[src/rtl/lbist_pkg.sv]
// Shared types, defaults and result-recording helper for the LBIST multi-channel controller.
package lbist_pkg;

  localparam int unsigned N_CH_DEF    = 4;
  localparam int unsigned CNT_W_DEF   = 12;
  localparam int unsigned RST_CYC_DEF = 2;
  localparam int unsigned TO_CYC_DEF  = 64;

  typedef enum logic [2:0] {
    S_IDLE,
    S_RESET,
    S_RUN,
    S_CMP,
    S_WAIT,
    S_DONE
  } state_t;

  // to_fi selects fi_ok_vec (1) or pass_vec (0); value is the bit to store.
  typedef struct packed {
    logic to_fi;
    logic value;
  } rec_t;

  // A timeout (no valid) records a failure in whichever vector is active.
  function automatic rec_t record_result(input logic fi_flag,
                                         input logic got_valid,
                                         input logic ora_pass);
    rec_t r;
    r.to_fi = fi_flag;
    if (!got_valid)
      r.value = 1'b0;
    else if (fi_flag)
      r.value = ~ora_pass;
    else
      r.value = ora_pass;
    return r;
  endfunction

endpackage

[src/rtl/lbist_multi_controller_if.sv]
// Request/result and TPG/FIC/ORA signal bundle of the LBIST multi-channel controller.
interface lbist_multi_controller_if
  import lbist_pkg::*;
#(
  parameter int unsigned N_CH  = N_CH_DEF,
  parameter int unsigned CNT_W = CNT_W_DEF
);
  localparam int unsigned CH_W = (N_CH > 1) ? $clog2(N_CH) : 1;

  logic             start;
  logic             mode_fi;
  logic [CNT_W-1:0] pat_count;
  logic             tpg_end;
  logic             ora_valid;
  logic             ora_pass;
  logic             cut_rst;
  logic             tpg_rst;
  logic             tpg_en;
  logic             fic_inj;
  logic             ora_cmp;
  logic [CH_W-1:0]  ch_sel;
  logic             busy;
  logic             done;
  logic [N_CH-1:0]  pass_vec;
  logic [N_CH-1:0]  fi_ok_vec;

  modport master (
    input  start, mode_fi, pat_count, tpg_end, ora_valid, ora_pass,
    output cut_rst, tpg_rst, tpg_en, fic_inj, ora_cmp, ch_sel,
           busy, done, pass_vec, fi_ok_vec
  );

  modport slave (
    output start, mode_fi, pat_count, tpg_end, ora_valid, ora_pass,
    input  cut_rst, tpg_rst, tpg_en, fic_inj, ora_cmp, ch_sel,
           busy, done, pass_vec, fi_ok_vec
  );

endinterface

[src/rtl/lbist_phase_counter.sv]
// Loadable down-counter with a terminal flag; stops at zero.
module lbist_phase_counter #(
  parameter int unsigned W = 4
) (
  input  logic         clk,
  input  logic         rst,
  input  logic         load,
  input  logic [W-1:0] load_val,
  input  logic         en,
  output logic         tc
);

  logic [W-1:0] cnt;

  // Load has priority over counting; never decrements past zero.
  always_ff @(posedge clk or posedge rst) begin
    if (rst)
      cnt <= '0;
    else if (load)
      cnt <= load_val;
    else if (en && (cnt != '0))
      cnt <= cnt - W'(1);
  end

  assign tc = (cnt == '0);

endmodule

[src/rtl/lbist_multi_controller.sv]
// LBIST sequencer: per channel resets CUT/TPG, runs patterns, strobes the ORA and records results.
module lbist_multi_controller
  import lbist_pkg::*;
#(
  parameter int unsigned N_CH    = N_CH_DEF,
  parameter int unsigned CNT_W   = CNT_W_DEF,
  parameter int unsigned RST_CYC = RST_CYC_DEF,
  parameter int unsigned TO_CYC  = TO_CYC_DEF,
  localparam int unsigned CH_W   = (N_CH > 1) ? $clog2(N_CH) : 1
) (
  input  logic                      clk,
  input  logic                      rst,
  lbist_multi_controller_if.master  bus
);

  localparam int unsigned RW = $clog2(RST_CYC + 1);
  localparam int unsigned TW = $clog2(TO_CYC + 1);
  localparam logic [RW-1:0]   RST_LOAD = RW'(RST_CYC - 1);
  localparam logic [TW-1:0]   TO_LOAD  = TW'(TO_CYC - 1);
  localparam logic [CH_W-1:0] LAST_CH  = CH_W'(N_CH - 1);

  state_t           state;
  logic             cut_rst, tpg_rst, tpg_en, fic_inj, ora_cmp, busy, done;
  logic [CH_W-1:0]  ch_sel;
  logic [N_CH-1:0]  pass_vec, fi_ok_vec;
  logic             fi_flag, mode_fi_l;
  logic [CNT_W-1:0] pat_lim, pat_cnt;
  logic             rst_tc, to_tc;
  rec_t             rec;

  // Counters reload continuously outside their phase, so they hold the full
  // count on the first cycle of RESET/WAIT without an explicit load strobe.
  lbist_phase_counter #(.W(RW)) u_rst_hold (
    .clk      (clk),
    .rst      (rst),
    .load     (state != S_RESET),
    .load_val (RST_LOAD),
    .en       (state == S_RESET),
    .tc       (rst_tc)
  );

  lbist_phase_counter #(.W(TW)) u_timeout (
    .clk      (clk),
    .rst      (rst),
    .load     (state != S_WAIT),
    .load_val (TO_LOAD),
    .en       (state == S_WAIT),
    .tc       (to_tc)
  );

  // Result to record when WAIT resolves (valid response or timeout).
  always_comb begin
    rec = record_result(fi_flag, bus.ora_valid, bus.ora_pass);
  end

  // Main sequencer; outputs are set on the edge that enters each state.
  always_ff @(posedge clk or posedge rst) begin
    if (rst) begin
      state     <= S_IDLE;
      cut_rst   <= 1'b1;
      tpg_rst   <= 1'b1;
      tpg_en    <= 1'b0;
      fic_inj   <= 1'b0;
      ora_cmp   <= 1'b0;
      ch_sel    <= '0;
      busy      <= 1'b0;
      done      <= 1'b0;
      pass_vec  <= '0;
      fi_ok_vec <= '0;
      fi_flag   <= 1'b0;
      mode_fi_l <= 1'b0;
      pat_lim   <= '0;
      pat_cnt   <= '0;
    end else begin
      done    <= 1'b0;
      ora_cmp <= 1'b0;
      unique case (state)
        S_IDLE: begin
          cut_rst <= 1'b0;
          tpg_rst <= 1'b0;
          if (bus.start) begin
            mode_fi_l <= bus.mode_fi;
            pat_lim   <= (bus.pat_count == '0) ? '0 : bus.pat_count - CNT_W'(1);
            pass_vec  <= '0;
            fi_ok_vec <= '0;
            ch_sel    <= '0;
            fi_flag   <= 1'b0;
            busy      <= 1'b1;
            cut_rst   <= 1'b1;
            tpg_rst   <= 1'b1;
            state     <= S_RESET;
          end
        end
        S_RESET: begin
          if (rst_tc) begin
            cut_rst <= 1'b0;
            tpg_rst <= 1'b0;
            tpg_en  <= 1'b1;
            fic_inj <= fi_flag;
            pat_cnt <= '0;
            state   <= S_RUN;
          end
        end
        S_RUN: begin
          if ((pat_cnt == pat_lim) || bus.tpg_end) begin
            tpg_en  <= 1'b0;
            fic_inj <= 1'b0;
            ora_cmp <= 1'b1;
            state   <= S_CMP;
          end else begin
            pat_cnt <= pat_cnt + CNT_W'(1);
          end
        end
        S_CMP: begin
          state <= S_WAIT;
        end
        S_WAIT: begin
          if (bus.ora_valid || to_tc) begin
            if (rec.to_fi)
              fi_ok_vec[ch_sel] <= rec.value;
            else
              pass_vec[ch_sel] <= rec.value;
            if (mode_fi_l && !fi_flag) begin
              fi_flag <= 1'b1;
              cut_rst <= 1'b1;
              tpg_rst <= 1'b1;
              state   <= S_RESET;
            end else begin
              fi_flag <= 1'b0;
              if (ch_sel == LAST_CH) begin
                done  <= 1'b1;
                state <= S_DONE;
              end else begin
                ch_sel  <= ch_sel + CH_W'(1);
                cut_rst <= 1'b1;
                tpg_rst <= 1'b1;
                state   <= S_RESET;
              end
            end
          end
        end
        S_DONE: begin
          busy  <= 1'b0;
          state <= S_IDLE;
        end
        default: state <= S_IDLE;
      endcase
    end
  end

  assign bus.cut_rst   = cut_rst;
  assign bus.tpg_rst   = tpg_rst;
  assign bus.tpg_en    = tpg_en;
  assign bus.fic_inj   = fic_inj;
  assign bus.ora_cmp   = ora_cmp;
  assign bus.ch_sel    = ch_sel;
  assign bus.busy      = busy;
  assign bus.done      = done;
  assign bus.pass_vec  = pass_vec;
  assign bus.fi_ok_vec = fi_ok_vec;

endmodule

[src/flat_wrapper.sv]
// flat-port wrapper written by rule: the top's interface ports become plain ports
module lbist_multi_controller_flat import lbist_pkg::*;
#(
  parameter int unsigned N_CH    = N_CH_DEF,
  parameter int unsigned CNT_W   = CNT_W_DEF,
  parameter int unsigned RST_CYC = RST_CYC_DEF,
  parameter int unsigned TO_CYC  = TO_CYC_DEF,
  localparam int unsigned CH_W   = (N_CH > 1) ? $clog2(N_CH) : 1
)
  (clk, rst, bus_start, bus_mode_fi, bus_pat_count, bus_tpg_end, bus_ora_valid, bus_ora_pass, bus_cut_rst, bus_tpg_rst, bus_tpg_en, bus_fic_inj, bus_ora_cmp, bus_ch_sel, bus_busy, bus_done, bus_pass_vec, bus_fi_ok_vec);
  lbist_multi_controller_if #(.N_CH(N_CH), .CNT_W(CNT_W)) bus_i ();
  input  logic clk;
  input  logic rst;
  input wire logic [$bits(bus_i.start)-1:0] bus_start;
  input wire logic [$bits(bus_i.mode_fi)-1:0] bus_mode_fi;
  input wire logic [$bits(bus_i.pat_count)-1:0] bus_pat_count;
  input wire logic [$bits(bus_i.tpg_end)-1:0] bus_tpg_end;
  input wire logic [$bits(bus_i.ora_valid)-1:0] bus_ora_valid;
  input wire logic [$bits(bus_i.ora_pass)-1:0] bus_ora_pass;
  output wire logic [$bits(bus_i.cut_rst)-1:0] bus_cut_rst;
  output wire logic [$bits(bus_i.tpg_rst)-1:0] bus_tpg_rst;
  output wire logic [$bits(bus_i.tpg_en)-1:0] bus_tpg_en;
  output wire logic [$bits(bus_i.fic_inj)-1:0] bus_fic_inj;
  output wire logic [$bits(bus_i.ora_cmp)-1:0] bus_ora_cmp;
  output wire logic [$bits(bus_i.ch_sel)-1:0] bus_ch_sel;
  output wire logic [$bits(bus_i.busy)-1:0] bus_busy;
  output wire logic [$bits(bus_i.done)-1:0] bus_done;
  output wire logic [$bits(bus_i.pass_vec)-1:0] bus_pass_vec;
  output wire logic [$bits(bus_i.fi_ok_vec)-1:0] bus_fi_ok_vec;
  assign bus_i.start = bus_start;
  assign bus_i.mode_fi = bus_mode_fi;
  assign bus_i.pat_count = bus_pat_count;
  assign bus_i.tpg_end = bus_tpg_end;
  assign bus_i.ora_valid = bus_ora_valid;
  assign bus_i.ora_pass = bus_ora_pass;
  assign bus_cut_rst = bus_i.cut_rst;
  assign bus_tpg_rst = bus_i.tpg_rst;
  assign bus_tpg_en = bus_i.tpg_en;
  assign bus_fic_inj = bus_i.fic_inj;
  assign bus_ora_cmp = bus_i.ora_cmp;
  assign bus_ch_sel = bus_i.ch_sel;
  assign bus_busy = bus_i.busy;
  assign bus_done = bus_i.done;
  assign bus_pass_vec = bus_i.pass_vec;
  assign bus_fi_ok_vec = bus_i.fi_ok_vec;
  lbist_multi_controller #(.N_CH(N_CH), .CNT_W(CNT_W), .RST_CYC(RST_CYC), .TO_CYC(TO_CYC)) u_core (.clk(clk), .rst(rst), .bus(bus_i));
endmodule
[config.mk]
export PLATFORM = asap7
export DESIGN_NAME = lbist_multi_controller_flat
export DESIGN_NICKNAME = d
export VERILOG_FILES = /design/src/rtl/lbist_pkg.sv /design/src/rtl/lbist_multi_controller_if.sv /design/src/rtl/lbist_phase_counter.sv /design/src/rtl/lbist_multi_controller.sv /design/src/flat_wrapper.sv
export SDC_FILE = /design/constraint.sdc
export NUM_CORES = 1
export LEC_CHECK = 0
export ABC_AREA = 0
export BUFFER_PORTS_ARGS = -buffer_cell BUFx4_ASAP7_75t_R
export CAP_MARGIN = 40
export CORE_ASPECT_RATIO = 1.1
export CORE_MARGIN = 1
export CORE_UTILIZATION = 64
export CORNER = TC
export DETAILED_ROUTE_END_ITERATION = 10
export GPL_ROUTABILITY_DRIVEN = 0
export GPL_TIMING_DRIVEN = 0
export PLACE_DENSITY = 0.91
export SETUP_SLACK_MARGIN = 20.0
export SYNTH_ARGS = -nofsm -noshare
export SYNTH_HDL_FRONTEND = slang
export SYNTH_HIERARCHICAL = 1
export SYNTH_MINIMUM_KEEP_SIZE = 0
export SYNTH_SLANG_ARGS = --single-unit
[constraint.sdc]
# times in ps, capacitances in fF
create_clock -name clk -period 930 [get_ports clk]
set_input_delay 46.5 -clock clk [delete_from_list [all_inputs] [get_ports clk]]
set_output_delay 46.5 -clock clk [all_outputs]
set_load 2 [all_outputs]
==> results of run 1 <==
[cell families (layout without fill, tap and decap cells)]
logic type             Yosys count  after routing  share of synthesized area [%]
XOR/XNOR                        20             20                          6.705
buffers and inverters           57            104                          6.126
other                            4             63                         0.3657
AO/OA/AOI/OAI                   92             92                          22.55
AND/OR/NAND/NOR                110            110                          21.46
flip-flops                      54             54                          42.79
[layout make-up]
cell class	instances	area [um^2]
inverters	47	2.114
repair buffers	39	4.112
plain buffers	10	0.8311
fillers	354	15.80
multi-input cells	222	24.26
clock buffers	5	0.3645
well taps	66	1.925
clock inverters	3	0.4957
tie cells	63	2.756
flip-flops and latches	54	20.47
[worst max-delay path, stage by stage, from the launching register on]
cell	delay, ps
DFFASRHQNx1	89
AND4x2	36
NAND2x1	25
INVx1	16
OR3x1	33
OA211x2	46
OA21x2	30
AO21x1	29
OAI21x1	10
[flip-flops by register name, summed over array words and instances (netlist names)]
name,flops
u_core/bus.fi_ok_vec,4
u_core/bus.fic_inj,1
u_core/bus.busy,1
u_core/bus.pass_vec,4
u_core/u_rst_hold/cnt,2
u_core/mode_fi_l,1
u_core/fi_flag,1
u_core/bus.ora_cmp,1
u_core/bus.done,1
u_core/bus.tpg_rst,1
u_core/pat_cnt,12
u_core/bus.ch_sel,2
u_core/u_timeout/cnt,7
u_core/state,3
u_core/pat_lim,12
u_core/bus.tpg_en,1
[per-layer routing]
metal  share of wire (%)  routed length (um)  track usage (%)  vias to the layer above
M2                    32                 257            17.71                     1856
M5                   1.6                  13            2.003                        0
M1                     -                   -                -                     1299
M4                   7.9                  63            2.444                       19
M3                    58                 457            22.11                      177
M6                     0                   0                0                        0
M7                     0                   0                0                        -
[repair_timing]
item                       4_1_cts  5_1_grt
hold buffers                     2        1
setup endpoints to repair        0        0
hold endpoints to repair        11        2
[cell usage after synthesis (all sizes together) (11+ instances only)]
library cell	number	area, um^2
DFFASRHQN	54	20.47
OAI22	11	1.604
NAND2	19	1.720
AND3	18	1.691
XOR2	19	3.047
OAI21	18	2.100
INV	47	2.100
AND2	15	1.312
AO21	28	2.449
NOR2	21	1.837
[power by group]
part	internal, mW	switching (mW)
clock network	0.00753	0.0241
logic	0.0628	0.0653
registers	0.0803	0.0211
[worst paths after layout]
kind / endpoint / slack, ps / depth (start not counted)
worst max-delay path: u_core/bus.fi_ok_vec[2]$_DFFE_PP0P_ / 597 / 8
worst min-delay path: u_core/bus.tpg_rst$_DFFE_PP1P_ / 10 / 3
worst max register to register: u_core/bus.fi_ok_vec[2]$_DFFE_PP0P_ / 597 / 8
worst min register to register: u_core/pat_lim[2]$_DFFE_PP0P_ / 56 / 1
max in group asynchronous: u_core/bus.tpg_rst$_DFFE_PP1P_ / 809 / 5
min in group asynchronous: u_core/u_rst_hold/cnt[0]$_DFFE_PP0P_ / 19 / 4
[through the flow]
step | total power [mW] | instances | instance area, um^2 | setup slack (ps) | utilization [%]
floorplan | 0.2082 | 396 | 50.42 | 624.3 | -
global placement | 0.2284 | 497 | 55.91 | 603.6 | 76.46
detailed placement | 0.2312 | 498 | 56.25 | 602.6 | 76.91
CTS | 0.2609 | 508 | 57.26 | 597.6 | 78.29
global route | 0.2709 | 509 | 57.33 | 585.3 | 78.39
finish | 0.2612 | 509 | 57.33 | 596.6 | 78.39
==> results.txt, run 1 <==
Drt total wl: 793 um
TritonCTS sink count: 54
CP Launch Type: flop
Post-cts repair resize count: 0
HPWL Detailed: 639.3 um
Clock Root Buffer: BUFx2
Wire per inst: 1.558 um
CTS Buf Count: 5
Synth Warn #: 35
CTS tree: built
Worst r2r src: u_core/u_timeout/cnt[0]$_DFFE_PP0P_
RSZ-0062 raised after global routing: false
Req. time, crit path: 974 ps
Vias in the first global route: 3201
Die ar.: 113.4 um^2
Die Wd: 10.24 um
Worst Tran Pin Value: 89.57 ps
Pwr/cell area: 4556 nW/um^2
Leak pwr: 40.54 nW
Commonest non-fill, non-tap cell in the layout: TIEHIx1
Synthesized flop and latch total: 54
CTS max path bufs: 2
DR vias/cell: 6.583
Synth cell types: 41
Nets: 461
GR Overflow Total: 0
Via count: 3351
DRC: 0
Core ar.: 73.13 um^2
Max Cap Viol: 0
Post-DRT Antenna Nets: 0
Hold WS: 10.19 ps
Worst hold path type: input port to flop
Clock Latency Late Sink: 63 ps
Max Clock Skew: 8.557 ps
Relative slew slack: 72.01%
Die Y: 11.07 um
Tcrit/Tclk final: 35.85%
Synth Area per Inst: 0.1419 um^2
Mapped Cells: 337
Crit path launch: u_core/u_timeout/cnt[0]$_DFFE_PP0P_
Clock transition at the registers of the reported paths: 52 ps
First-pass GRT wire length: 1.369 mm
Starting Density: 65.41%
Share of cells above drive strength 1: 29.57%
CP Capture Type: flop
Maximum vdd ir drop: 1.512 mV
Commonest non-fill, non-tap cells in the layout: TIEHIx1, DFFASRHQNx1, INVx1
Setup tns final: 0 ps
Post-Syn Area: 47.84 um^2
Main synth FF type: DFFASRHQNx1
Final Hold Fails: 0
Max Clk Rate: 2999 MHz
Core Rows: 33
Fraction of registers with async set/reset: 100.0%
Sequential element share of the synthesized area: 42.79%
Tmin final: 333.4 ps
Layout Area Growth over Synthesis: 19.84%
Setup CP Type: flop to flop
N_diodes: 0
Outcome: completed
Largest net degree at the start of global routing: 30
# H-tree levels: 2
WP data arrival: 377 ps
Final Max Slew Viols: 0
Final Setup Violations: 0
TritonRoute pass-1 iters: 4
Post-CTS setup buffer count: 0
Total Routing Usage GR: 9.234%
# port buffers: 35
I/O Pins: 36
Hold_sp: bus_start
Maximum fanout along the worst path: 6
Initial drt markers: 91
(Power assumes the default switching activity.)
==> run 2: changes to the inputs <==
--- a/config.mk
+++ b/config.mk
@@ -10,12 +10,12 @@
 export CAP_MARGIN = 40
 export CORE_ASPECT_RATIO = 1.1
 export CORE_MARGIN = 1
-export CORE_UTILIZATION = 64
+export CORE_UTILIZATION = 54
 export CORNER = TC
 export DETAILED_ROUTE_END_ITERATION = 10
 export GPL_ROUTABILITY_DRIVEN = 0
 export GPL_TIMING_DRIVEN = 0
-export PLACE_DENSITY = 0.91
+export PLACE_DENSITY = 0.82
 export SETUP_SLACK_MARGIN = 20.0
 export SYNTH_ARGS = -nofsm -noshare
 export SYNTH_HDL_FRONTEND = slang
==> constraint.sdc (replaced) <==
# times in ps, capacitances in fF
create_clock -name clk -period 290 [get_ports clk]
set_input_delay 14.5 -clock clk [delete_from_list [all_inputs] [get_ports clk]]
set_output_delay 14.5 -clock clk [all_outputs]
set_load 2 [all_outputs]
==> run 2 against run 1 <==
Effect of this change: die area rose by 15%; worst hold slack got worse by 7.0 ps; clock skew fell by 0.26 ps; cell count rose by 16%; first-iteration DRC count rose by 2.2%; fmax rose by 15%.
==> results.txt, run 2 (synthesis gave the netlist of run 1 again) <==
Max Cap Viol: 0 (unchanged)
M3 wire len: 540 um (was 457 um)
Share of cells above drive strength 1: 41.09% (was 29.57%)
Max Clock Skew: 8.299 ps (was 8.557 ps)
Wire per inst: 1.590 um (was 1.558 um)
# H-tree levels: 2 (unchanged)
Final Max Slew Viols: 0 (unchanged)
Worst Tran Pin Value: 68.03 ps (was 89.57 ps)
Outcome: completed (unchanged)
HPWL Detailed: 636.4 um (was 639.3 um)
Filler cells: 428 (was 354)
N_diodes: 0 (unchanged)
CP Capture Type: flop (unchanged)
Commonest non-fill, non-tap cells in the layout: TIEHIx1, DFFASRHQNx1, BUFx3 (was TIEHIx1, DFFASRHQNx1, INVx1)
DR vias/cell: 6.245 (was 6.583)
Maximum vdd ir drop: 4.689 mV (was 1.512 mV)
Clock transition at the registers of the reported paths: 52 ps (about the same)
Die ar.: 130.3 um^2 (was 113.4 um^2)
Worst path depth: 8 (unchanged)
CTS Buf Count: 5 (unchanged)
Die Wd: 10.97 um (was 10.24 um)
Hold path cells: 5 (was 3)
Worst r2r path cells: 8 (unchanged)
Largest net degree at the start of global routing: 34 (was 30)
Regs by FF count: u_core/pat_cnt (12), u_core/pat_lim (12), u_core/u_timeout/cnt (7) (unchanged)
WP data arrival: 331 ps (was 377 ps)
Pwr/cell area: 14310 nW/um^2 (was 4556 nW/um^2)
Final Setup Violations: 0 (unchanged)
Nets: 534 (was 461)
M2 wire length: 302 um (was 257 um)
First-pass GRT wire length: 1.546 mm (was 1.369 mm)
Final Non-Filler Cells: 588 (was 509)
Layout Area Growth over Synthesis: 33.37% (was 19.84%)
Crit-path leading delay family: compound AO/OA/AOI/OAI gates (unchanged)
CTS max path bufs: 2 (unchanged)
Tmin final: 289.1 ps (was 333.4 ps)
Setup tns final: 0 ps (unchanged)
Via count: 3672 (was 3351)
Worst path slowest cell: DFFASRHQNx1 (unchanged)
RSZ-0062 raised after global routing: true (was false)
Commonest non-fill, non-tap cell in the layout: TIEHIx1 (unchanged)
Buf/Inv on CP: 1 (unchanged)
Max Clk Rate: 3459 MHz (was 2999 MHz)
Clock Latency Late Sink: 61 ps (was 63 ps)
Die Y: 11.87 um (was 11.07 um)
DRC: 0 (unchanged)
Req. time, crit path: 332 ps (was 974 ps)
Pre-CTS setup slack: -27.82 ps (was 602.6 ps)
TritonRoute pass-1 iters: 4 (unchanged)
Critical-path cell list: AND4x2 -> NAND2x2 -> INVx2 -> OR3x1 -> OA211x2 -> OA21x2 -> AO21x1 -> OAI21x1 (was AND4x2 -> NAND2x1 -> INVx1 -> OR3x1 -> OA211x2 -> OA21x2 -> AO21x1 -> OAI21x1)
Post-DRT Antenna Nets: 0 (unchanged)
CTS tree: built (unchanged)
Vias in the first global route: 3426 (was 3201)
Core Rows: 36 (was 33)
Leak pwr: 51.02 nW (was 40.54 nW)
# port buffers: 35 (unchanged)
Final Hold Fails: 0 (unchanged)
Starting Density: 55.24% (was 65.41%)
Tcrit/Tclk final: 99.68% (was 35.85%)
Initial drt markers: 93 (was 91)
Placed cells: 504 (was 498)
Total Routing Usage GR: 8.991% (was 9.234%)
Final total power: 0.9132 mW (was 0.2612 mW)
Clock Root Buffer: BUFx2 (unchanged)
Drt total wl: 935 um (was 793 um)
CP Launch Type: flop (unchanged)
Maximum fanout along the worst path: 6 (unchanged)
TritonCTS sink count: 54 (unchanged)
M4 wire len: 69 um (was 63 um)
Relative slew slack: 78.74% (was 72.01%)
I/O Pins: 36 (unchanged)
Worst hold path type: input port to flop (unchanged)
CP max stage delay: 78 ps (was 89 ps)
Final worst-path setup slack: 0.9297 ps (was 596.6 ps)
GR Overflow Total: 0 (unchanged)
Setup CP Type: flop to flop (unchanged)
Core ar.: 86.61 um^2 (was 73.13 um^2)
==> run 2: changes by cell type in the layout (fill, tap and decap cells not counted), sizes merged <==
cell,delta
CKINVDC,-1
INV,+2
BUF,+72
==> run 2: stage by stage <==
step / util (%) / cell area (um^2) / hold WS, ps
detailed placement: 65.32 / 56.57 / 26.55
CTS: 72.29 / 62.61 / 0.09003
global route: 73.67 / 63.80 / 0.9483
floorplan: - / 50.56 / -1.535
global placement: 64.93 / 56.24 / 25.42
finish: 73.67 / 63.80 / 3.166
==> run 2: layout make-up <==
type                       count  area [um^2]  area share, %
multi-input combinational    222        24.54          38.46
sequential                    54        20.47          32.08
timing repair buffer         111        10.15          15.90
tie                           63        2.756          4.319
inverter                      47        2.172          3.405
tap                           72        2.100          3.291
buffer                        10       0.9477          1.485
clock buffer                   5       0.3645         0.5713
clock inverter                 3       0.2479         0.3885
timing repair inverter         1      0.05832        0.09141
==> run 2: final timing paths <==
kind / startpoint / endpoint / slack (ps)
max: u_core/u_timeout/cnt[2]$_DFFE_PP0P_ / u_core/bus.fi_ok_vec[2]$_DFFE_PP0P_ / 0.9
min: bus_pat_count[5] / u_core/pat_lim[5]$_DFFE_PP0P_ / 3
max reg2reg: u_core/u_timeout/cnt[2]$_DFFE_PP0P_ / u_core/bus.fi_ok_vec[2]$_DFFE_PP0P_ / 0.9
min reg2reg: u_core/pat_lim[3]$_DFFE_PP0P_ / u_core/pat_lim[3]$_DFFE_PP0P_ / 56
max in group asynchronous: rst / u_core/bus.fic_inj$_DFFE_PP0P_ / 195
min in group asynchronous: rst / u_core/bus.fi_ok_vec[3]$_DFFE_PP0P_ / 19
==> run 2: metal layers <==
layer | GRT usage, % | share of wire, %
M4 | 1.782 | 7.4
M3 | 21.70 | 58
M7 | 0 | 0
M2 | 17.51 | 32
M5 | 2.180 | 2.4
M6 | 0 | 0
==> run 2: timing repair <==
item,4_1_cts,5_1_grt
pin swaps,12,14
gates cloned,1,1
endpoints found under the setup margin,34,38
hold endpoints to repair,37,3
hold buffers,30,3
setup buffers,33,8
gates resized for setup,8,8
==> run 2: worst register-to-register path: stages (launching register included) <==
cell and delay (ps):
DFFASRHQNx1 78, AND4x2 32, NAND2x2 14, INVx2 9, OR3x1 31, OA211x2 40, OA21x2 28, AO21x1 29
OAI21x1 9
==> run 2: where the power goes <==
| part | internal (mW) | switching [mW] |
|---|---|---|
| registers | 0.257 | 0.0590 |
| clock network | 0.0229 | 0.0747 |
| logic | 0.257 | 0.242 |
| total | 0.537 | 0.376 |
